Note: the PDK is modified. The flow below ran on ASAP7 with modified .lib files, in which the cells' delays, pin capacitances and power were randomly rescaled. The results are therefore not those of the original ASAP7. The other PDK files (.lef, .gds, wire RC) are unchanged.

### src/rtl/ex_mem_skid_pkg.sv
// ex_mem_skid_pkg: shared types and payload layout for the EX/MEM skid buffer.
//   state_t      : occupancy state, encoded as {skid_valid, main_valid}
//   exm_*        : payload width and field offsets, as functions of the widths.
//                  Payload layout from LSB upward: alu | store | rd | rd_we | id | pc
package ex_mem_skid_pkg;

  typedef enum logic [1:0] {
    EMPTY = 2'b00,
    ONE   = 2'b01,
    TWO   = 2'b11
  } state_t;

  function automatic int exm_payload_w(input int dw, input int rw, input int iw);
    return 3*dw + rw + 1 + iw;
  endfunction

  function automatic int exm_off_sd(input int dw);
    return dw;
  endfunction

  function automatic int exm_off_rd(input int dw);
    return 2*dw;
  endfunction

  function automatic int exm_off_we(input int dw, input int rw);
    return 2*dw + rw;
  endfunction

  function automatic int exm_off_id(input int dw, input int rw);
    return 2*dw + rw + 1;
  endfunction

  function automatic int exm_off_pc(input int dw, input int rw, input int iw);
    return 2*dw + rw + 1 + iw;
  endfunction

endpackage

### src/rtl/ex_mem_skid_slot.sv
// ex_mem_slot: one payload register of the EX/MEM skid buffer.
//   clk, rst_n : clock, async active-low clear (payload clears to 0)
//   load       : capture d on the rising edge
//   d / q      : packed payload in / out
module ex_mem_slot #(
  parameter int W = 8
) (
  input  logic         clk,
  input  logic         rst_n,
  input  logic         load,
  input  logic [W-1:0] d,
  output logic [W-1:0] q
);

  always_ff @(posedge clk or negedge rst_n) begin
    if (!rst_n)    q <= '0;
    else if (load) q <= d;
  end

endmodule

### src/rtl/ex_mem_skid.sv
// ex_mem_skid: two-entry skid buffer between execute and memory stages.
//   in_*   : valid/ready input from EX (alu result, store data, rd, rd_we, id, pc)
//   out_*  : valid/ready output toward MEM, driven straight from the main slot
//   fwd0_* : forwarding tap from the main (older) entry
//   fwd1_* : forwarding tap from the skid (younger) entry; wins on rd match
//   flush  : drops both entries and the input of that cycle
//   stall_cycles : saturating count of out_valid&!out_ready cycles, present
//                  only when EX_MEM_STALL_CNT_EN is defined
// in_ready and out_valid are plain state bits, so neither side sees a
// combinational path through the buffer.
module ex_mem_skid
  import ex_mem_skid_pkg::*;
#(
  parameter int DATA_W = 32,
  parameter int RD_W   = 5,
  parameter int ID_W   = 6
) (
  input  logic              clk,
  input  logic              rst_n,
  input  logic              flush,
  input  logic              in_valid,
  output logic              in_ready,
  input  logic [DATA_W-1:0] in_alu_result,
  input  logic [DATA_W-1:0] in_store_data,
  input  logic [RD_W-1:0]   in_rd_addr,
  input  logic              in_rd_we,
  input  logic [ID_W-1:0]   in_instr_id,
  input  logic [DATA_W-1:0] in_pc,
  output logic              out_valid,
  input  logic              out_ready,
  output logic [DATA_W-1:0] out_alu_result,
  output logic [DATA_W-1:0] out_store_data,
  output logic [RD_W-1:0]   out_rd_addr,
  output logic              out_rd_we,
  output logic [ID_W-1:0]   out_instr_id,
  output logic [DATA_W-1:0] out_pc,
  output logic              fwd0_valid,
  output logic [RD_W-1:0]   fwd0_rd,
  output logic [DATA_W-1:0] fwd0_data,
  output logic              fwd1_valid,
  output logic [RD_W-1:0]   fwd1_rd,
  output logic [DATA_W-1:0] fwd1_data
`ifdef EX_MEM_STALL_CNT_EN
  ,
  output logic [31:0]       stall_cycles
`endif
);

  localparam int PW  = exm_payload_w(DATA_W, RD_W, ID_W);
  localparam int OSD = exm_off_sd(DATA_W);
  localparam int ORD = exm_off_rd(DATA_W);
  localparam int OWE = exm_off_we(DATA_W, RD_W);
  localparam int OID = exm_off_id(DATA_W, RD_W);
  localparam int OPC = exm_off_pc(DATA_W, RD_W, ID_W);

  state_t       state;
  logic         main_valid, skid_valid;
  logic         in_fire, out_fire;
  logic         main_load, skid_load;
  logic [PW-1:0] in_pl, main_d, main_q, skid_q;

  assign main_valid = state[0];
  assign skid_valid = state[1];
  assign in_ready   = ~skid_valid;
  assign out_valid  = main_valid;

  assign in_fire  = in_valid & in_ready & ~flush;
  assign out_fire = out_valid & out_ready;

  // x0 is squashed at capture so neither the write port nor the forward
  // taps ever see it as a live destination.
  assign in_pl = {in_pc, in_instr_id, in_rd_we & (|in_rd_addr), in_rd_addr,
                  in_store_data, in_alu_result};

  // Flush suppresses every load so the data regs keep their last values.
  always_comb begin
    main_load = 1'b0;
    skid_load = 1'b0;
    main_d    = in_pl;
    unique case (state)
      EMPTY: main_load = in_fire;
      ONE: begin
        main_load = in_fire & out_fire;
        skid_load = in_fire & ~out_fire;
      end
      TWO: begin
        main_load = out_fire & ~flush;
        main_d    = skid_q;
      end
      default: ;
    endcase
  end

  always_ff @(posedge clk or negedge rst_n) begin
    if (!rst_n)     state <= EMPTY;
    else if (flush) state <= EMPTY;
    else begin
      unique case (state)
        EMPTY: if (in_fire) state <= ONE;
        ONE: begin
          if (in_fire && !out_fire)      state <= TWO;
          else if (!in_fire && out_fire) state <= EMPTY;
        end
        TWO:   if (out_fire) state <= ONE;
        default: state <= EMPTY;
      endcase
    end
  end

  ex_mem_slot #(.W(PW)) u_main (
    .clk(clk), .rst_n(rst_n), .load(main_load), .d(main_d), .q(main_q)
  );

  ex_mem_slot #(.W(PW)) u_skid (
    .clk(clk), .rst_n(rst_n), .load(skid_load), .d(in_pl), .q(skid_q)
  );

  assign out_alu_result = main_q[DATA_W-1:0];
  assign out_store_data = main_q[OSD +: DATA_W];
  assign out_rd_addr    = main_q[ORD +: RD_W];
  assign out_rd_we      = main_q[OWE];
  assign out_instr_id   = main_q[OID +: ID_W];
  assign out_pc         = main_q[OPC +: DATA_W];

  assign fwd0_valid = main_valid & main_q[OWE];
  assign fwd0_rd    = main_q[ORD +: RD_W];
  assign fwd0_data  = main_q[DATA_W-1:0];

  assign fwd1_valid = skid_valid & skid_q[OWE];
  assign fwd1_rd    = skid_q[ORD +: RD_W];
  assign fwd1_data  = skid_q[DATA_W-1:0];

`ifdef EX_MEM_STALL_CNT_EN
  // Cleared by reset only; flush leaves the count alone.
  always_ff @(posedge clk or negedge rst_n) begin
    if (!rst_n) stall_cycles <= '0;
    else if (out_valid && !out_ready && stall_cycles != 32'hFFFF_FFFF)
      stall_cycles <= stall_cycles + 32'd1;
  end
`endif

endmodule

### config.mk
export PLATFORM = asap7
export DESIGN_NAME = ex_mem_skid
export DESIGN_NICKNAME = d
export VERILOG_FILES = /design/src/rtl/ex_mem_skid_pkg.sv /design/src/rtl/ex_mem_skid_slot.sv /design/src/rtl/ex_mem_skid.sv
export SDC_FILE = /design/constraint.sdc
export NUM_CORES = 1
export LEC_CHECK = 0
export ABC_AREA = 1
export BUFFER_PORTS_ARGS = -buffer_cell BUFx4_ASAP7_75t_R
export CAP_MARGIN = 40
export CORE_MARGIN = 1
export CORE_UTILIZATION = 42
export CORNER = WC
export CTS_BUF_LIST = BUFx4_ASAP7_75t_R
export CTS_CLUSTER_DIAMETER = 10
export CTS_CLUSTER_SIZE = 30
export DETAILED_ROUTE_END_ITERATION = 10
export HOLD_SLACK_MARGIN = 12.0
export PLACE_DENSITY = 0.69
export SKIP_CTS_REPAIR_TIMING = 1
export SYNTH_ARGS = -nofsm -noshare
export SYNTH_HDL_FRONTEND = slang
export SYNTH_SLANG_ARGS = --single-unit
export WC_NLDM_LIB_FILES = /design/modified/asap7sc7p5t_AO_RVT_SS_nldm_211120.lib /design/modified/asap7sc7p5t_INVBUF_RVT_SS_nldm_220122.lib /design/modified/asap7sc7p5t_OA_RVT_SS_nldm_211120.lib /design/modified/asap7sc7p5t_SIMPLE_RVT_SS_nldm_211120.lib /design/modified/asap7sc7p5t_SEQ_RVT_SS_nldm_220123.lib
### constraint.sdc
# times in ps, capacitances in fF
create_clock -name clk -period 366 [get_ports clk]
set_clock_uncertainty 10 [all_clocks]
set_input_delay 73.2 -clock clk [delete_from_list [all_inputs] [get_ports clk]]
set_output_delay 73.2 -clock clk [all_outputs]
set_load 2 [all_outputs]
### asap7_excerpts/config.mk
# Some lines of asap7/config.mk
# A value set with ?= is a default, which the design's own settings replace.
export DONT_USE_CELLS          = *x1p*_ASAP7* *xp*_ASAP7*
export DONT_USE_CELLS          += SDF* ICG*
export IO_PLACER_H             ?= M4
export IO_PLACER_V             ?= M5
export MIN_ROUTING_LAYER       ?= M2
export MIN_CLK_ROUTING_LAYER   ?= M4
export MAX_ROUTING_LAYER       ?= M7
### asap7_excerpts/tech.lef
# Some lines of asap7/lef/asap7_tech_1x_201209.lef
LAYER M2
  TYPE ROUTING ;
  DIRECTION HORIZONTAL ;
  WIDTH 0.018 ;
  PITCH 0.045 0.036 ;
END M2
LAYER M3
  TYPE ROUTING ;
  DIRECTION VERTICAL ;
  PITCH 0.036 ;
  WIDTH 0.018 ;
END M3
LAYER M4
  TYPE ROUTING ;
  DIRECTION HORIZONTAL ;
  PITCH 0.048 ;
  WIDTH 0.024 ;
END M4
LAYER M5
  TYPE ROUTING ;
  DIRECTION VERTICAL ;
  PITCH 0.048 ;
  WIDTH 0.024 ;
END M5
LAYER M6
  TYPE ROUTING ;
  DIRECTION HORIZONTAL ;
  PITCH 0.064 ;
  WIDTH 0.032 ;
END M6
LAYER M7
  TYPE ROUTING ;
  DIRECTION VERTICAL ;
  PITCH 0.064 ;
  WIDTH 0.032 ;
  TYPE ROUTING ;
  DIRECTION VERTICAL ;
END M7
# Some lines of asap7/lef/asap7sc7p5t_28_R_1x_220121a.lef
SITE asap7sc7p5t
  CLASS CORE ;
  SIZE 0.054 BY 0.270 ;
END asap7sc7p5t
### asap7_excerpts/setRC.tcl
# Some lines of asap7/setRC.tcl
# kohm/um and fF/um, for estimates until the routed wires are extracted.
set_layer_rc -layer M2 -resistance 4.62311E-02 -capacitance 1.84542E-01
set_layer_rc -layer M3 -resistance 3.63251E-02 -capacitance 1.53955E-01
set_layer_rc -layer M4 -resistance 2.03083E-02 -capacitance 1.89434E-01
set_layer_rc -layer M5 -resistance 1.93005E-02 -capacitance 1.71593E-01
set_layer_rc -layer M6 -resistance 1.18619E-02 -capacitance 1.76146E-01
set_layer_rc -layer M7 -resistance 1.25311E-02 -capacitance 1.47030E-01
set_wire_rc -signal -resistance 3.23151E-02 -capacitance 1.73323E-01
set_wire_rc -clock -resistance 5.13971E-02 -capacitance 1.44549E-01
### asap7_excerpts/modified/cells.lib
/* modified .lib: these are not the original PDK's values */
/* An excerpt, not the whole library; the values are the modified ones that the flow read. It holds,
   for a selection of cell families, the type with the most total area after synthesis of run 1. It
   also covers part of the worst setup path after synthesis of run 1. Delay tables are given for
   some arcs of that path, cut to the rows and columns near its slews and loads. Of an arc's
   conditions, only those that set its delay on the path are kept. Further tables are examples, with
   their first few index points only. Units and nominal conditions, the same in each file, are given
   once. Everything else is left out. */
/* /design/modified/asap7sc7p5t_AO_RVT_SS_nldm_211120.lib (modified) */
library (asap7sc7p5t_AO_RVT_SS_nldm_211120) {
  delay_model : table_lookup;
  capacitive_load_unit (1,ff);
  leakage_power_unit : "1pW";
  time_unit : "1ps";
  voltage_unit : "1V";
  nom_voltage : 0.63;
  lu_table_template (delay_template_7x7_x1) {
    variable_1 : input_net_transition;
    variable_2 : total_output_net_capacitance;
  }
  cell (AO21x1_ASAP7_75t_R) {
    area : 0.08748;
    leakage_power () {
      value : 1611.53;
    }
    pin (Y) {
      direction : output;
      function : "(A1 * A2) + (B)";
      max_capacitance : 46.08;
      timing () {
        related_pin : "B";
        timing_sense : positive_unate;
        timing_type : combinational;
        when : "(!A1 * A2)";
        cell_fall (delay_template_7x7_x1) {
          index_1 ("10, 20");
          index_2 ("0.72, 1.44");
          values ( \
            "38.4167, 43.8702", \
            "41.1828, 46.6499" \
          );
        }
      }
    }
    pin (A1) {
      direction : input;
      capacitance : 0.730599;
    }
    pin (A2) {
      direction : input;
      capacitance : 0.750118;
    }
    pin (B) {
      direction : input;
      capacitance : 0.75138;
    }
  }
}
/* /design/modified/asap7sc7p5t_INVBUF_RVT_SS_nldm_220122.lib (modified) */
library (asap7sc7p5t_INVBUF_RVT_SS_nldm_211120) {
  lu_table_template (delay_template_7x7_x1) {
    variable_1 : input_net_transition;
    variable_2 : total_output_net_capacitance;
  }
  cell (BUFx2_ASAP7_75t_R) {
    area : 0.0729;
    leakage_power () {
      value : 1867.04;
    }
    pin (Y) {
      direction : output;
      function : "A";
      max_capacitance : 92.16;
    }
    pin (A) {
      direction : input;
      capacitance : 0.73949;
    }
  }
  cell (BUFx6f_ASAP7_75t_R) {
    area : 0.1458;
    pin (Y) {
      direction : output;
      function : "A";
      max_capacitance : 184.32;
      timing () {
        related_pin : "A";
        timing_sense : positive_unate;
        timing_type : combinational;
        cell_fall (delay_template_7x7_x1) {
          index_1 ("20, 40, 80, 160");
          index_2 ("2.88, 5.76, 11.52");
          values ( \
            "21.3181, 23.8224, 28.0002", \
            "26.4097, 28.9312, 33.087", \
            "33.9073, 36.6184, 41.0222", \
            "43.7979, 46.7933, 51.5033" \
          );
        }
      }
    }
    pin (A) {
      direction : input;
      capacitance : 1.63409;
    }
  }
  cell (INVx1_ASAP7_75t_R) {
    area : 0.04374;
    leakage_power () {
      value : 572.798;
    }
    pin (Y) {
      direction : output;
      function : "!A";
      max_capacitance : 46.08;
      timing () {
        related_pin : "A";
        timing_sense : negative_unate;
        timing_type : combinational;
        cell_rise (delay_template_7x7_x1) {
          index_1 ("5, 10");
          index_2 ("0.72, 1.44, 2.88");
          values ( \
            "12.3207, 18.1329, 29.6096", \
            "14.5148, 20.3671, 31.857" \
          );
        }
      }
    }
    pin (A) {
      direction : input;
      capacitance : 0.671369;
    }
  }
}
/* /design/modified/asap7sc7p5t_OA_RVT_SS_nldm_211120.lib (modified) */
library (asap7sc7p5t_OA_RVT_SS_nldm_211120) {
  lu_table_template (delay_template_7x7_x1) {
    variable_1 : input_net_transition;
    variable_2 : total_output_net_capacitance;
  }
  power_lut_template (power_template_7x7_x1) {
    variable_1 : input_transition_time;
    variable_2 : total_output_net_capacitance;
  }
  cell (OA21x2_ASAP7_75t_R) {
    area : 0.10206;
    pin (Y) {
      direction : output;
      function : "(A1 * B) + (A2 * B)";
      max_capacitance : 92.16;
      timing () {
        related_pin : "B";
        timing_sense : positive_unate;
        timing_type : combinational;
        when : "(A1 * !A2)";
        cell_rise (delay_template_7x7_x1) {
          index_1 ("10, 20");
          index_2 ("1.44, 2.88, 5.76");
          values ( \
            "25.2063, 29.6589, 37.4597", \
            "27.1333, 31.5945, 39.3975" \
          );
        }
      }
    }
    pin (A1) {
      direction : input;
      capacitance : 0.666907;
    }
    pin (A2) {
      direction : input;
      capacitance : 0.705801;
    }
    pin (B) {
      direction : input;
      capacitance : 0.69109;
    }
  }
  cell (OAI21x1_ASAP7_75t_R) {
    area : 0.11664;
    leakage_power () {
      value : 1279.17;
    }
    pin (Y) {
      direction : output;
      function : "(!A1 * !A2) + (!B)";
      max_capacitance : 46.08;
      internal_power () {
        related_pin : "B";
        when : "(!A1 * A2)";
        rise_power (power_template_7x7_x1) {
          index_1 ("5, 10, 20");
          index_2 ("0.72, 1.44, 2.88");
          values ( \
            "0.213457, 0.216127, 0.218471", \
            "0.209663, 0.212328, 0.216106", \
            "0.204546, 0.208136, 0.210654" \
          );
        }
      }
    }
    pin (A1) {
      direction : input;
      capacitance : 1.33671;
    }
    pin (A2) {
      direction : input;
      capacitance : 1.13668;
    }
    pin (B) {
      direction : input;
      capacitance : 1.51783;
    }
  }
}
/* /design/modified/asap7sc7p5t_SIMPLE_RVT_SS_nldm_211120.lib (modified) */
library (asap7sc7p5t_SIMPLE_RVT_SS_nldm_211120) {
  lu_table_template (delay_template_7x7_x1) {
    variable_1 : input_net_transition;
    variable_2 : total_output_net_capacitance;
  }
  power_lut_template (power_template_7x7_x1) {
    variable_1 : input_transition_time;
    variable_2 : total_output_net_capacitance;
  }
  cell (AND2x2_ASAP7_75t_R) {
    area : 0.08748;
    leakage_power () {
      value : 1332.49;
    }
    pin (Y) {
      direction : output;
      function : "(A * B)";
      max_capacitance : 92.16;
      timing () {
        related_pin : "A";
        timing_sense : positive_unate;
        timing_type : combinational;
        cell_rise (delay_template_7x7_x1) {
          index_1 ("5, 10");
          index_2 ("1.44, 2.88, 5.76");
          values ( \
            "24.6485, 29.5908, 38.2957", \
            "25.8906, 30.8305, 39.5414" \
          );
        }
      }
    }
    pin (A) {
      direction : input;
      capacitance : 0.536995;
    }
    pin (B) {
      direction : input;
      capacitance : 0.588466;
    }
  }
  cell (NAND2x1_ASAP7_75t_R) {
    area : 0.08748;
    leakage_power () {
      value : 979.104;
    }
    pin (Y) {
      direction : output;
      function : "(!A) + (!B)";
      max_capacitance : 46.08;
      timing () {
        related_pin : "B";
        timing_sense : negative_unate;
        timing_type : combinational;
        cell_rise (delay_template_7x7_x1) {
          index_1 ("20, 40, 80");
          index_2 ("0.72, 1.44, 2.88");
          values ( \
            "12.9855, 16.5166, 23.5815", \
            "17.0981, 21.7469, 29.0246", \
            "22.7721, 29.091, 38.9429" \
          );
        }
      }
      internal_power () {
        related_pin : "B";
        rise_power (power_template_7x7_x1) {
          index_1 ("5, 10");
          index_2 ("0.72, 1.44, 2.88");
          values ( \
            "0.114577, 0.118161, 0.120768", \
            "0.109871, 0.114359, 0.117467" \
          );
        }
      }
    }
    pin (A) {
      direction : input;
      capacitance : 1.30411;
    }
    pin (B) {
      direction : input;
      capacitance : 1.30347;
    }
  }
  cell (NOR2x1_ASAP7_75t_R) {
    area : 0.08748;
    leakage_power () {
      value : 1541.88;
    }
    pin (Y) {
      direction : output;
      function : "(!A * !B)";
      max_capacitance : 46.08;
      timing () {
        related_pin : "A";
        timing_sense : negative_unate;
        timing_type : combinational;
        cell_rise (delay_template_7x7_x1) {
          index_1 ("5, 10, 20");
          index_2 ("1.44, 2.88");
          values ( \
            "14.8758, 22.2348", \
            "16.2091, 23.5983", \
            "18.4974, 25.9316" \
          );
        }
      }
    }
    pin (A) {
      direction : input;
      capacitance : 1.08124;
    }
    pin (B) {
      direction : input;
      capacitance : 1.099;
    }
  }
  cell (TIEHIx1_ASAP7_75t_R) {
    area : 0.04374;
    leakage_power () {
      value : 1.28651;
    }
    pin (H) {
      direction : output;
      function : "1";
    }
  }
}
/* /design/modified/asap7sc7p5t_SEQ_RVT_SS_nldm_220123.lib (modified) */
library (asap7sc7p5t_SEQ_RVT_SS_nldm_220123) {
  lu_table_template (delay_template_7x7) {
    variable_1 : input_net_transition;
    variable_2 : total_output_net_capacitance;
  }
  power_lut_template (passive_power_template_7x1) {
    variable_1 : input_transition_time;
  }
  cell (DFFASRHQNx1_ASAP7_75t_R) {
    area : 0.37908;
    leakage_power () {
      value : 2602.85;
    }
    pin (QN) {
      direction : output;
      function : "IQN";
      max_capacitance : 46.08;
      timing () {
        related_pin : "CLK";
        timing_sense : non_unate;
        timing_type : rising_edge;
        cell_fall (delay_template_7x7) {
          index_1 ("5, 10");
          index_2 ("2.88, 5.76");
          values ( \
            "120.517, 144.355", \
            "122.67, 146.492" \
          );
        }
      }
    }
    pin (CLK) {
      direction : input;
      capacitance : 0.516439;
      internal_power () {
        when : "(!D * !RESETN * !SETN * !QN)";
        rise_power (passive_power_template_7x1) {
          index_1 ("5, 10");
          values ( \
            "0.188919, 0.187519" \
          );
        }
      }
    }
    pin (D) {
      direction : input;
      capacitance : 0.628095;
    }
    pin (RESETN) {
      direction : input;
      capacitance : 0.83779;
    }
    pin (SETN) {
      direction : input;
      capacitance : 1.22143;
    }
    ff (IQN,IQNN) {
      clear : "!SETN";
      clocked_on : "CLK";
      next_state : "!D";
      preset : "!RESETN";
    }
  }
}
(results with the modified .lib)
* Word level (Yosys, flattened, before mapping)
Cells that the tools add are included.
Storage, ports and cells: bits in registers 218, bits of input ports 113, output and inout port bits 186, logic and storage cells 36
Operators by class: equality and inequality tests 5, multiplexer cells 9, bitwise gates (word level) 12, reductions and logical operators 7
Operator list (count):
- $mux W108 | 1
- $mux W2 | 5
- $and A1 B1 Y1 | 9
- $ne A3 B3 Y1 const B | 2
- $pmux W2 S3 | 1
- $reduce_or A5 Y1 | 1
- $ne A4 B4 Y1 const B | 1
- $not A1 Y1 | 3
- $pmux W1 S3 | 1
- $reduce_and A3 Y1 | 1
- $eq A2 B1 Y1 const B | 1
- $eq A2 B2 Y1 const B | 1
- $logic_and A1 B1 Y1 | 2
- $logic_not A1 Y1 | 2
- $logic_not A2 Y1 | 1
- $mux W1 | 1

* Longest topological paths before layout
Gate-level depths: netlist of run 1.
depth in word-level cells 9, gate-level depth with buffers 9, mapped depth without buffers 7

* By module
Synthesis of run 1 repeated with hierarchy kept, for this count alone.
Second synthesis, totals: cells, all modules 1243, area, all modules 174.479 sq um
Modules (own cells, without submodules):
- ex_mem_slot | instances 2, cells each 457, area an instance 71.136 sq um, sequential area each 40.941 sq um
- ex_mem_skid | instances 1, cells each 329, area an instance 32.207 sq um, sequential area each 0.758 sq um

* Worst setup path before layout of run 1
OpenSTA, ideal clock, no wires.
path type register to register, start reg state[1], end reg u_main.q[74], setup time 38.9 ps, arrival time 363.4 ps, data required time 317.1 ps, setup slack -46.3 ps, stages on the path, launching flop included 9, path buffers 3, clock period less this slack 412.3 ps, path through DFFASRHQNx1 -> BUFx6f -> NOR2x1 -> BUFx3 -> BUFx2 -> NOR2x1 -> AO21x1 -> NAND2x1 -> OA21x2
Between the ends: word-level cells in the longest chain between the ends 5, elaborated cells between the ends (all ways) 9, classes of those cells eq/ne: 2; mux: 2; bitwise: 4; reduce/logical: 1
RTL lines:
- start: declaration | RTL line ex_mem_skid.sv:56 | state_t state;
- start signal: assignment | RTL line ex_mem_skid.sv:95 | if (!rst_n) state <= EMPTY;
- start signal: assignment | RTL line ex_mem_skid.sv:96 | else if (flush) state <= EMPTY;
- start signal: assignment | RTL line ex_mem_skid.sv:99 | EMPTY: if (in_fire) state <= ONE;
- $not A1 Y1 | RTL line ex_mem_skid.sv:64 | assign in_ready = ~skid_valid;
- $and A1 B1 Y1 (2 in a row) | RTL line ex_mem_skid.sv:67 | assign in_fire = in_valid & in_ready & ~flush;
- $and A1 B1 Y1 | RTL line ex_mem_skid.sv:83 | main_load = in_fire & out_fire;
- $pmux W1 S3 | RTL line ex_mem_skid.sv:80 | unique case (state)
- end signal: assignment | RTL line ex_mem_skid_slot.sv:16 | if (!rst_n) q <= '0;
- end signal: assignment | RTL line ex_mem_skid_slot.sv:17 | else if (load) q <= d;
- end: declaration | RTL line ex_mem_skid_slot.sv:12 | output logic [W-1:0] q
Several ways; a longest one is shown, not always the timed one. A chain may end at the register's enable or synchronous reset.

* Final worst setup path of run 1
start reg state[1], end reg u_skid.q[63]
Between the ends: word-level cells in the longest chain between the ends 5, elaborated cells between the ends (all ways) 6, classes of those cells eq/ne: 1; mux: 1; bitwise: 4
RTL lines:
- $not A1 Y1 | RTL line ex_mem_skid.sv:64
- $and A1 B1 Y1 (2 in a row) | RTL line ex_mem_skid.sv:67
- $and A1 B1 Y1 | RTL line ex_mem_skid.sv:84 | skid_load = in_fire & ~out_fire;
- $mux W1 * | RTL line ex_mem_skid.sv:80
- end signal: assignment | RTL line ex_mem_skid_slot.sv:16
- end signal: assignment | RTL line ex_mem_skid_slot.sv:17
- end: declaration | RTL line ex_mem_skid_slot.sv:12
Mark *: on every way between the ends. The rest lies on a longest branch, timed or not.

* Cells and area after synthesis of run 1, for the excerpt's cell types
Instances and area:
- DFFASRHQNx1 | count 218, total area 82.639 sq um
- NAND2x1 | count 222, total area 19.421 sq um
- OAI21x1 | count 109, total area 12.714 sq um
- OA21x2 | count 114, total area 11.635 sq um
- NOR2x1 | count 114, total area 9.973 sq um
- AO21x1 | count 108, total area 9.448 sq um
- BUFx2 | count 99, total area 7.217 sq um
- INVx1 | count 155, total area 6.780 sq um
- BUFx6f | count 3, total area 0.437 sq um
- AND2x2 | count 2, total area 0.175 sq um
- TIEHIx1 | count 1, total area 0.044 sq um
- other types (11) | count 57, total area 6.488 sq um
- total | count 1202, total area 166.970 sq um

* Slew, load and delay along the worst setup path after synthesis of run 1
OpenSTA, ideal clock, no wires.
Start of the path: path type register to register, clock arrival at the launching flip-flop 0.0 ps
Arc by arc:
- DFFASRHQNx1 | timing arc CLK->QN, edges rise->fall, input transition 0.0 ps, fanout 2, output load 3.63 fF, arc delay 124.6 ps, arrival at the output 124.6 ps
- BUFx6f | timing arc A->Y, edges fall->fall, input transition 77.9 ps, fanout 7, output load 7.40 fF, arc delay 37.5 ps, arrival at the output 162.1 ps
- NOR2x1 | timing arc A->Y, edges fall->rise, input transition 16.5 ps, fanout 2, output load 1.72 fF, arc delay 19.1 ps, arrival at the output 181.2 ps
- BUFx3 | timing arc A->Y, edges rise->rise, input transition 25.9 ps, fanout 10, output load 7.39 fF, arc delay 31.9 ps, arrival at the output 213.1 ps
- BUFx2 | timing arc A->Y, edges rise->rise, input transition 30.4 ps, fanout 10, output load 10.48 fF, arc delay 47.1 ps, arrival at the output 260.2 ps
- NOR2x1 | timing arc B->Y, edges rise->fall, input transition 58.7 ps, fanout 1, output load 0.75 fF, arc delay 19.4 ps, arrival at the output 279.6 ps
- AO21x1 | timing arc B->Y, edges fall->fall, input transition 18.5 ps, fanout 1, output load 1.30 fF, arc delay 45.2 ps, arrival at the output 324.8 ps
- NAND2x1 | timing arc B->Y, edges fall->rise, input transition 25.9 ps, fanout 1, output load 0.69 fF, arc delay 14.0 ps, arrival at the output 338.9 ps
- OA21x2 | timing arc B->Y, edges rise->rise, input transition 19.6 ps, fanout 1, output load 0.63 fF, arc delay 24.5 ps, arrival at the output 363.4 ps
End of the path: arrival time 363.4 ps, data required time 317.1 ps, setup slack -46.3 ps

(results with the modified .lib)
==> results of run 1 <==
==> power by group through the flow <==
stage                     combinational [mW]  clock [mW]  sequential (mW)
after floorplan                        0.908           0             1.06
after global placement                  1.31           0             1.08
after detailed placement                1.32           0             1.08
after CTS                               1.33       0.255             1.07
after global routing                    1.69       0.268             1.08
final                                   1.62       0.250             1.06
==> state kept, by name, indices dropped and copies added (netlist names) <==
register  cells
u_main.q    108
u_skid.q    108
state         2
==> cells in the final DEF (no fill, tap or decap), types with 2 or more instances in the layout <==
| cell | instances |
|---|---|
| AND2x2 | 2 |
| AO21x1 | 106 |
| AO21x2 | 3 |
| BUFx10 | 9 |
| BUFx12f | 48 |
| BUFx16f | 5 |
| BUFx2 | 384 |
| BUFx24 | 2 |
| BUFx3 | 15 |
| BUFx4 | 222 |
| BUFx4f | 58 |
| BUFx5 | 36 |
| BUFx6f | 47 |
| BUFx8 | 2 |
| DFFASRHQNx1 | 218 |
| INVx1 | 125 |
| INVx2 | 32 |
| INVx3 | 2 |
| NAND2x1 | 201 |
| NAND2x2 | 21 |
| NOR2x1 | 100 |
| NOR2x2 | 16 |
| NOR3x1 | 2 |
| OA21x2 | 114 |
| OAI21x1 | 109 |
| TIEHIx1 | 218 |
==> layer usage <==
layer / up-vias / part of all wire (%) / track usage [%]
M1: 5220 / - / -
M2: 7626 / 35 / 19.4
M3: 912 / 51 / 16.8
M4: 191 / 10 / 2.67
M5: 0 / 4.1 / 2.43
M6: 0 / 0 / 0
M7: - / 0 / 0
==> path summary, 6_finish.rpt <==
path                           endpoint  slack [ps]  cells after the start
max                        u_skid.q[63]         -48                     10
min                            state[0]          17                      6
max reg2reg                u_skid.q[63]         -48                     10
min reg2reg                u_skid.q[32]          81                      1
max in group asynchronous  u_skid.q[11]         227                      7
min in group asynchronous  u_main.q[92]          29                      6
==> worst max-delay path, stage by stage (launching register included) <==
cell,delay (ps)
DFFASRHQNx1,114
BUFx3,34
BUFx6f,23
INVx8,15
NOR3x2,15
AND3x4,55
BUFx10,37
BUFx12f,21
BUFx12f,19
BUFx2,22
OAI21x1,13
==> cells in the mapped netlist, types with 2 or more instances <==
cell and n:
NOR3x1 3, DFFASRHQNx1 218, BUFx4f 4, NOR2x1 114, OA21x2 114, NOR2x2 2
AND2x2 2, NAND2x1 222, BUFx12f 5, INVx2 3, INVx1 155, BUFx3 35
OAI21x1 109, AO21x1 108, BUFx6f 3, BUFx2 99
==> cells by family (layout without fill, tap and decap cells) <==
group,Yosys count,in the layout,synth area share (%)
AND/OR/NAND/NOR,346,346,18.4
AO/OA/AOI/OAI,332,332,20.3
buffers and inverters,305,992,11.8
flip-flops,218,218,49.5
other,1,218,0.0262
==> cell type report <==
type / count / area, um2 / area share (%)
inverter: 158 / 7.55 / 2.92
tap: 146 / 4.26 / 1.64
clock buffer: 13 / 1.33 / 0.512
multi-input combinational: 678 / 67.0 / 25.9
sequential: 218 / 82.6 / 31.9
tie: 218 / 9.54 / 3.68
timing repair buffer: 815 / 85.7 / 33.1
clock inverter: 6 / 1.01 / 0.388
==> metrics by stage <==
step | setup WS [ps] | setup TNS (ps) | util [%]
after floorplan | -35.4 | -6989 | -
after global placement | -17.8 | -2794 | 53.5
after detailed placement | -19.5 | -2935 | 53.5
after CTS | -75.1 | -9147 | 54.1
after global routing | -59.7 | -14577 | 66.1
final | -48.1 | -9616 | 66.1
==> flow_metrics.tcl, run 1 <==
set metrics [dict create \
    synth_top_area_share_pct 49.5 \
    dp_cells 1796 \
    synth-async-reset-ratio_pct 100 \
    clkTransAtPathRegs_ps 52 \
    setup_viol 404 \
    power_density_nw_per_um2 11300 \
    hpwl_um 2650 \
    clock-sinks 218 \
    detail-route-antenna-nets 0 \
    status "complete, but fails checks" \
    slew_viol_final 0 \
    syn_inst 1202 \
    nNetsFinal 2215 \
    drtPass1Iterations 3 \
    worst_slack_ps -48.1 \
    required_ps 431 \
    period_share_pct 113 \
    drc 0 \
    die-height_um 21.9 \
    ctsLongestPathBuffers 3 \
    combPwrFrac_pct 55.2 \
    cts_made_buffers 13 \
    critPathArrivalTime_ps 479 \
    tritoncts "built" \
    rsz0062_at_grt "true" \
    grt_usage_pct 8.40 \
    routed-wl-m3_um 2180 \
    synth_largest_area_cell "DFFASRHQNx1" \
    cts_htree_levels 1 \
    gp_congestion 0.545 \
    post_drt_wl_per_cell_um 1.91 \
    dieArea_um2 481 \
    switchingPower_mw 1.25 \
    ys_types 22 \
    yosys_warnings 1 \
    post-route-cell-area_um2 259 \
    ir_drop_mv 3.91 \
    synth_ff_type "DFFASRHQNx1" \
    m2_length_um 1500 \
    maxSlewHeadroom_pct 61.1 \
    r2r-start "state[1]" \
    seq_area_frac_synth_pct 49.5 \
    routed-via-count 13900 \
    area_delta_synth_final_pct 55.1 \
    row_count 73 \
    max_slew.worst_pin.slew_ps 125 \
    die_x_um 21.9 \
    max_cap_violations 0 \
    portBuffers 298 \
    fmax_mhz 2410 \
    min_path_type "in -> reg" \
    crit_fanout 5 \
    vias_per_cell 6.19 \
    holdCritStartpoint "in_valid" \
    placed_cell_area_um2 209 \
    clkLatencyLatePin_ps 111 \
    grt_pass1_vias 10600 \
    root_buffer "BUFx4" \
    intPower_mw 1.68 \
    total_power_mw 2.93 \
    swShare_pct 42.5 \
    start_util_pct 42.6 \
    drtIter0Drc 238 \
    final-hold-violation-count 0 \
    synth_area_um2 167 \
    pin_count 299 \
    post-route-min-period_ps 414 \
    layout-drive-gt1-share_pct 48.7 \
    p_seq_share_pct 36.3 \
    n_antenna_cell 0 \
    fillCellCount 1790 \
    core_um2 392 \
    synth_seq_cells 218 \
    wl_um 4300 \
    timing.critical_path.from "state[1]" \
    grt_max_degree 58 \
    clock_power_share_pct 8.5 \
    p_leak_nw 2960 \
    crit_path_end_kind "register" \
    synth.area.top_cells "DFFASRHQNx1, NAND2x1, OAI21x1, OA21x2, NOR2x1" \
    syn-mean-instance-area_um2 0.139 \
    cp-start-kind "register" \
    critical_path_class "reg -> reg" \
    wl_m4_um 438 \
    timing.hold.ws_ps 16.9 \
    failed_checks "setup timing" \
    overflow 0 \
    grt_pass1_wl_um 5380 \
    layout.cells.non_filler 2252 \
]
Note: power is estimated with default switching activity, not from simulation.
==> inputs of run 2 (changes only) <==
--- a/config.mk
+++ b/config.mk
@@ -13,10 +13,10 @@
 export CORNER = WC
 export CTS_BUF_LIST = BUFx4_ASAP7_75t_R
 export CTS_CLUSTER_DIAMETER = 10
-export CTS_CLUSTER_SIZE = 30
 export DETAILED_ROUTE_END_ITERATION = 10
 export HOLD_SLACK_MARGIN = 12.0
 export PLACE_DENSITY = 0.69
+export SETUP_SLACK_MARGIN = 5.0
 export SKIP_CTS_REPAIR_TIMING = 1
 export SYNTH_ARGS = -nofsm -noshare
 export SYNTH_HDL_FRONTEND = slang
(results with the modified .lib)
==> flow_metrics.tcl, run 2 (synthesis gave the netlist of run 1 again) <==
set metrics [dict create \
    status "complete, but fails checks" \
    failed_checks "setup timing" \
    power_density_nw_per_um2 11600 \
    period_share_pct 118 \
    die-height_um 21.9 \
    crit_path_end_kind "register" \
    max_cap_violations 0 \
    required_ps 432 \
    die_x_um 21.9 \
    routed-via-count 13600 \
    ir_drop_mv 4.35 \
    final_common_cell "BUFx2" \
    tritoncts "built" \
    portBuffers 298 \
    p_seq_share_pct 36.4 \
    n_antenna_cell 0 \
    r2r_cells 10 \
    vias_per_cell 6.05 \
    hpwl_um 2630 \
    p_leak_nw 2600 \
    core_um2 392 \
    post-route-min-period_ps 432 \
    area_delta_synth_final_pct 50.6 \
    detail-route-antenna-nets 0 \
    cp_slowest_cell "DFFASRHQNx1" \
    switchingPower_mw 1.22 \
    nNetsFinal 2199 \
    crit_fanout 18 \
    rsz0062_at_grt "true" \
    max_stage_delay_ps 103 \
    crit_chain "BUFx3 > BUFx3 > BUFx6f > NOR2x2 > BUFx6f > BUFx24 > NOR2x2 > AO21x1 > NAND2x2 > OA21x2" \
    max_slew.worst_pin.slew_ps 261 \
    combPwrFrac_pct 52.8 \
    multi_input_area_um2 66.9 \
    fmax_mhz 2320 \
    fin_util_pct 64.2 \
    cts_htree_levels 1 \
    maxSlewHeadroom_pct 18.4 \
    r2r-start "state[1]" \
    setup_viol 393 \
    layout_common_cells "BUFx2, BUFx4, DFFASRHQNx1, TIEHIx1, NAND2x1" \
    pin_count 299 \
    min_path_type "in -> async" \
    critical_path_class "reg -> reg" \
    dieArea_um2 481 \
    ctsLongestPathBuffers 3 \
    clkLatencyLatePin_ps 113 \
    fillCellCount 1831 \
    gp_congestion 0.537 \
    swShare_pct 41.8 \
    start_util_pct 42.6 \
    grt_usage_pct 8.58 \
    cts_made_buffers 31 \
    post_drt_wl_per_cell_um 1.83 \
    grt_max_degree 82 \
    drtIter0Drc 212 \
    drc 0 \
    layout-drive-gt1-share_pct 47.4 \
    grt_pass1_vias 10700 \
    final-hold-violation-count 0 \
    wl_um 4100 \
    intPower_mw 1.70 \
    grt_pass1_wl_um 5460 \
    overflow 0 \
    critPathArrivalTime_ps 497 \
    tns_ps -11172 \
    r2r_slack_ps -66 \
    clock_power_share_pct 10.8 \
    worst_slack_ps -65.8 \
    drtPass1Iterations 4 \
    cp-start-kind "register" \
    total_power_mw 2.92 \
    r2r-end "u_main.q[72]" \
    seq_area_um2 82.6 \
    row_count 73 \
    clkTransAtPathRegs_ps 24 \
    slew_viol_final 0 \
    root_buffer "BUFx4" \
    clock-sinks 218 \
    largest_registers "u_main.q: 108 flops, u_skid.q: 108 flops, state: 2 flops" \
]
[run 2: cell count changes in the layout (fill, tap and decap cells not counted), moves of 4 or more]
cell / previous run / this run
BUFx4f: 58 / 28
BUFx12f: 48 / 22
NOR2x1: 100 / 87
INVx1: 125 / 149
BUFx3: 15 / 11
NAND2x2: 21 / 9
NOR2x2: 16 / 29
NAND2x1: 201 / 213
BUFx4: 222 / 275
BUFx6f: 47 / 43
INVx2: 32 / 19
BUFx10: 9 / 3
[run 2: worst max path at each step]
stage / startpoint / endpoint / cells past startpoint
floorplan: state[1] / u_main.q[0] / 6
global placement: state[1] / u_main.q[103] / 9
detailed placement: state[0] / u_main.q[38] / 9
CTS: state[0] / out_valid / 5
global route: state[1] / u_main.q[72] / 10
finish: state[1] / u_main.q[72] / 10
[run 2: layout make-up]
class | count | share of cell area, %
tie | 218 | 3.79
multi-input combinational | 678 | 26.6
inverter | 158 | 2.88
timing repair buffer | 781 | 30.6
clock inverter | 14 | 0.278
sequential | 218 | 32.9
clock buffer | 31 | 1.26
tap | 146 | 1.69
[run 2: power groups by stage]
stage                     Sequential [mW]  Clock [mW]  Combinational [mW]
after CTS                            1.07       0.321                1.33
after global routing                 1.08       0.341                1.62
after floorplan                      1.06           0               0.908
after global placement               1.08           0                1.32
after detailed placement             1.08           0                1.33
final                                1.06       0.317                1.54
[run 2: critical path: cells and delay by family (launching register included)]
kind	cells	cell delay, ps
DFF	1	103
and+or+nand+nor	3	61
buffers and inverters	5	125
AOI/OAI and AO/OA	2	79
[run 2: layer usage]
layer / wire [um] / GRT usage, %
M4: 439 / 2.94
M5: 178 / 3.00
M7: 0 / 0
M2: 1410 / 19.3
M6: 0 / 0
M3: 2070 / 17.0
[run 2: stage by stage]
| stage | cell area [um2] | std cells | hold WS, ps | setup slack [ps] |
|---|---|---|---|---|
| floorplan | 179 | 1419 | 30.4 | -35.4 |
| global placement | 210 | 1805 | 78.3 | -16.9 |
| detailed placement | 210 | 1805 | 80.4 | -23.2 |
| CTS | 214 | 1850 | -49.6 | -104 |
| global route | 251 | 2244 | 11.8 | -72.7 |
| finish | 251 | 2244 | 19.3 | -65.8 |
==> inputs of run 3 (changes only) <==
--- a/config.mk
+++ b/config.mk
@@ -16,6 +16,7 @@
 export DETAILED_ROUTE_END_ITERATION = 10
 export HOLD_SLACK_MARGIN = 12.0
 export PLACE_DENSITY = 0.69
+export RECOVER_POWER = 25
 export SETUP_SLACK_MARGIN = 5.0
 export SKIP_CTS_REPAIR_TIMING = 1
 export SYNTH_ARGS = -nofsm -noshare
(results with the modified .lib)
==> flow_metrics.tcl, run 3 (synthesis gave the netlist of run 1 again) <==
set metrics [dict create \
    drc 0 \
    slew_viol_final 76 \
    hpwl_um 2630 \
    vias_per_cell 6.07 \
    final-hold-violation-count 0 \
    max_slew.worst_pin.slew_ps 522 \
    status "complete, but fails checks" \
    area_delta_synth_final_pct 50.3 \
    drtPass1Iterations 4 \
    fmax_mhz 2320 \
    ctsLongestPathBuffers 3 \
    max_stage_delay_ps 103 \
    grt_pass1_wl_um 5460 \
    clkLatencyLatePin_ps 113 \
    die-height_um 21.9 \
    combPwrFrac_pct 52.8 \
    n_antenna_cell 0 \
    crit_chain "BUFx3 > BUFx3 > BUFx6f > NOR2x2 > BUFx6f > BUFx24 > NOR2x2 > AO21x1 > NAND2x2 > OA21x2" \
    grt_max_degree 82 \
    critical_path_class "reg -> reg" \
    dieArea_um2 481 \
    portBuffers 298 \
    nNetsFinal 2199 \
    fin_util_pct 64.1 \
    worst_slack_ps -65.8 \
    required_ps 432 \
    period_share_pct 118 \
    cts_made_buffers 31 \
    wl_um 4110 \
    drtIter0Drc 225 \
    die_x_um 21.9 \
    root_buffer "BUFx4" \
    power_density_nw_per_um2 11600 \
    largest_registers "u_main.q: 108 flops, u_skid.q: 108 flops, state: 2 flops" \
    cp-start-kind "register" \
    cp_slowest_cell "DFFASRHQNx1" \
    placed_cell_area_um2 210 \
    cts_htree_levels 1 \
    switchingPower_mw 1.22 \
    clock_power_share_pct 10.9 \
    max_cap_violations 0 \
    clkTransAtPathRegs_ps 23 \
    r2r-start "state[1]" \
    p_seq_share_pct 36.4 \
    crit_path_end_kind "register" \
    clock-sinks 218 \
    hold_depth 4 \
    grt_pass1_vias 10700 \
    gp_congestion 0.537 \
    layout-drive-gt1-share_pct 47.4 \
    crit_fanout 18 \
    tritoncts "built" \
    grt_usage_pct 8.58 \
    holdCritStartpoint "out_ready" \
    failed_checks "slew limit, setup timing" \
    overflow 0 \
    pin_count 299 \
    post-route-min-period_ps 432 \
    swShare_pct 41.9 \
    routed-via-count 13600 \
    p_leak_nw 2590 \
    layout_common_cells "BUFx2, BUFx4, DFFASRHQNx1, TIEHIx1, NAND2x1" \
    final_common_cell "BUFx2" \
    start_util_pct 42.6 \
    row_count 73 \
    min_path_type "in -> reg" \
    detail-route-antenna-nets 0 \
    core_um2 392 \
    r2r_cells 10 \
    intPower_mw 1.70 \
    critPathArrivalTime_ps 497 \
    rsz0062_at_grt "true" \
    post-route-cell-area_um2 251 \
    fillCellCount 1840 \
    post_drt_wl_per_cell_um 1.83 \
    ir_drop_mv 4.36 \
    maxSlewHeadroom_pct -63.0 \
    setup_viol 395 \
    timing.critical_path.from "state[1]" \
]
## run 3: critical path: cells and delay by family (launching register included)
| kind | cells | cell delay, ps |
|---|---|---|
| simple gates | 3 | 61 |
| buf+inv | 5 | 125 |
| flops | 1 | 103 |
| compound gates | 2 | 79 |
## run 3: layout make-up
type                       count  area [um2]  share of cell area, %
timing repair buffer         781        76.6                   30.5
inverter                     158        7.25                   2.89
multi-input combinational    678        66.9                   26.7
tap                          146        4.26                   1.70
clock inverter                14       0.700                  0.279
sequential                   218        82.6                   32.9
tie                          218        9.54                   3.80
clock buffer                  31        3.16                   1.26
## run 3: path summary, 6_finish.rpt
check                                end  slack (ps)
max                         u_main.q[72]         -66
min                             state[1]          19
max reg2reg                 u_main.q[72]         -66
min reg2reg                 u_skid.q[42]          82
max in group asynchronous  u_main.q[100]          79
min in group asynchronous   u_main.q[61]          36
## run 3: layer usage
metal | vias to the layer above | share of wire, % | GRT usage (%) | routed length [um]
M7 | - | 0 | 0 | 0
M6 | 0 | 0 | 0 | 0
M5 | 0 | 4.3 | 3.00 | 177
M4 | 214 | 11 | 2.94 | 439
M3 | 889 | 51 | 17.0 | 2080
M2 | 7314 | 34 | 19.3 | 1410
M1 | 5197 | - | - | -
## run 3: per-stage QoR
step	total power, mW	setup TNS (ps)	hold WS (ps)	cells	setup slack, ps
2_1_floorplan	1.97	-6989	30.4	1419	-35.4
3_3_place_gp	2.40	-2441	78.3	1805	-16.9
3_5_place_dp	2.41	-3091	80.4	1805	-23.2
4_1_cts	2.73	-8472	-49.6	1850	-104
5_1_grt	3.03	-16588	11.8	2244	-72.7
6_report	2.92	-11210	19.5	2244	-65.8
## run 3: power by group through the flow
stage	clock, mW	combinational (mW)	sequential, mW
2_1_floorplan	0	0.908	1.06
3_3_place_gp	0	1.32	1.08
3_5_place_dp	0	1.33	1.08
4_1_cts	0.321	1.33	1.07
5_1_grt	0.341	1.61	1.08
6_report	0.317	1.54	1.06
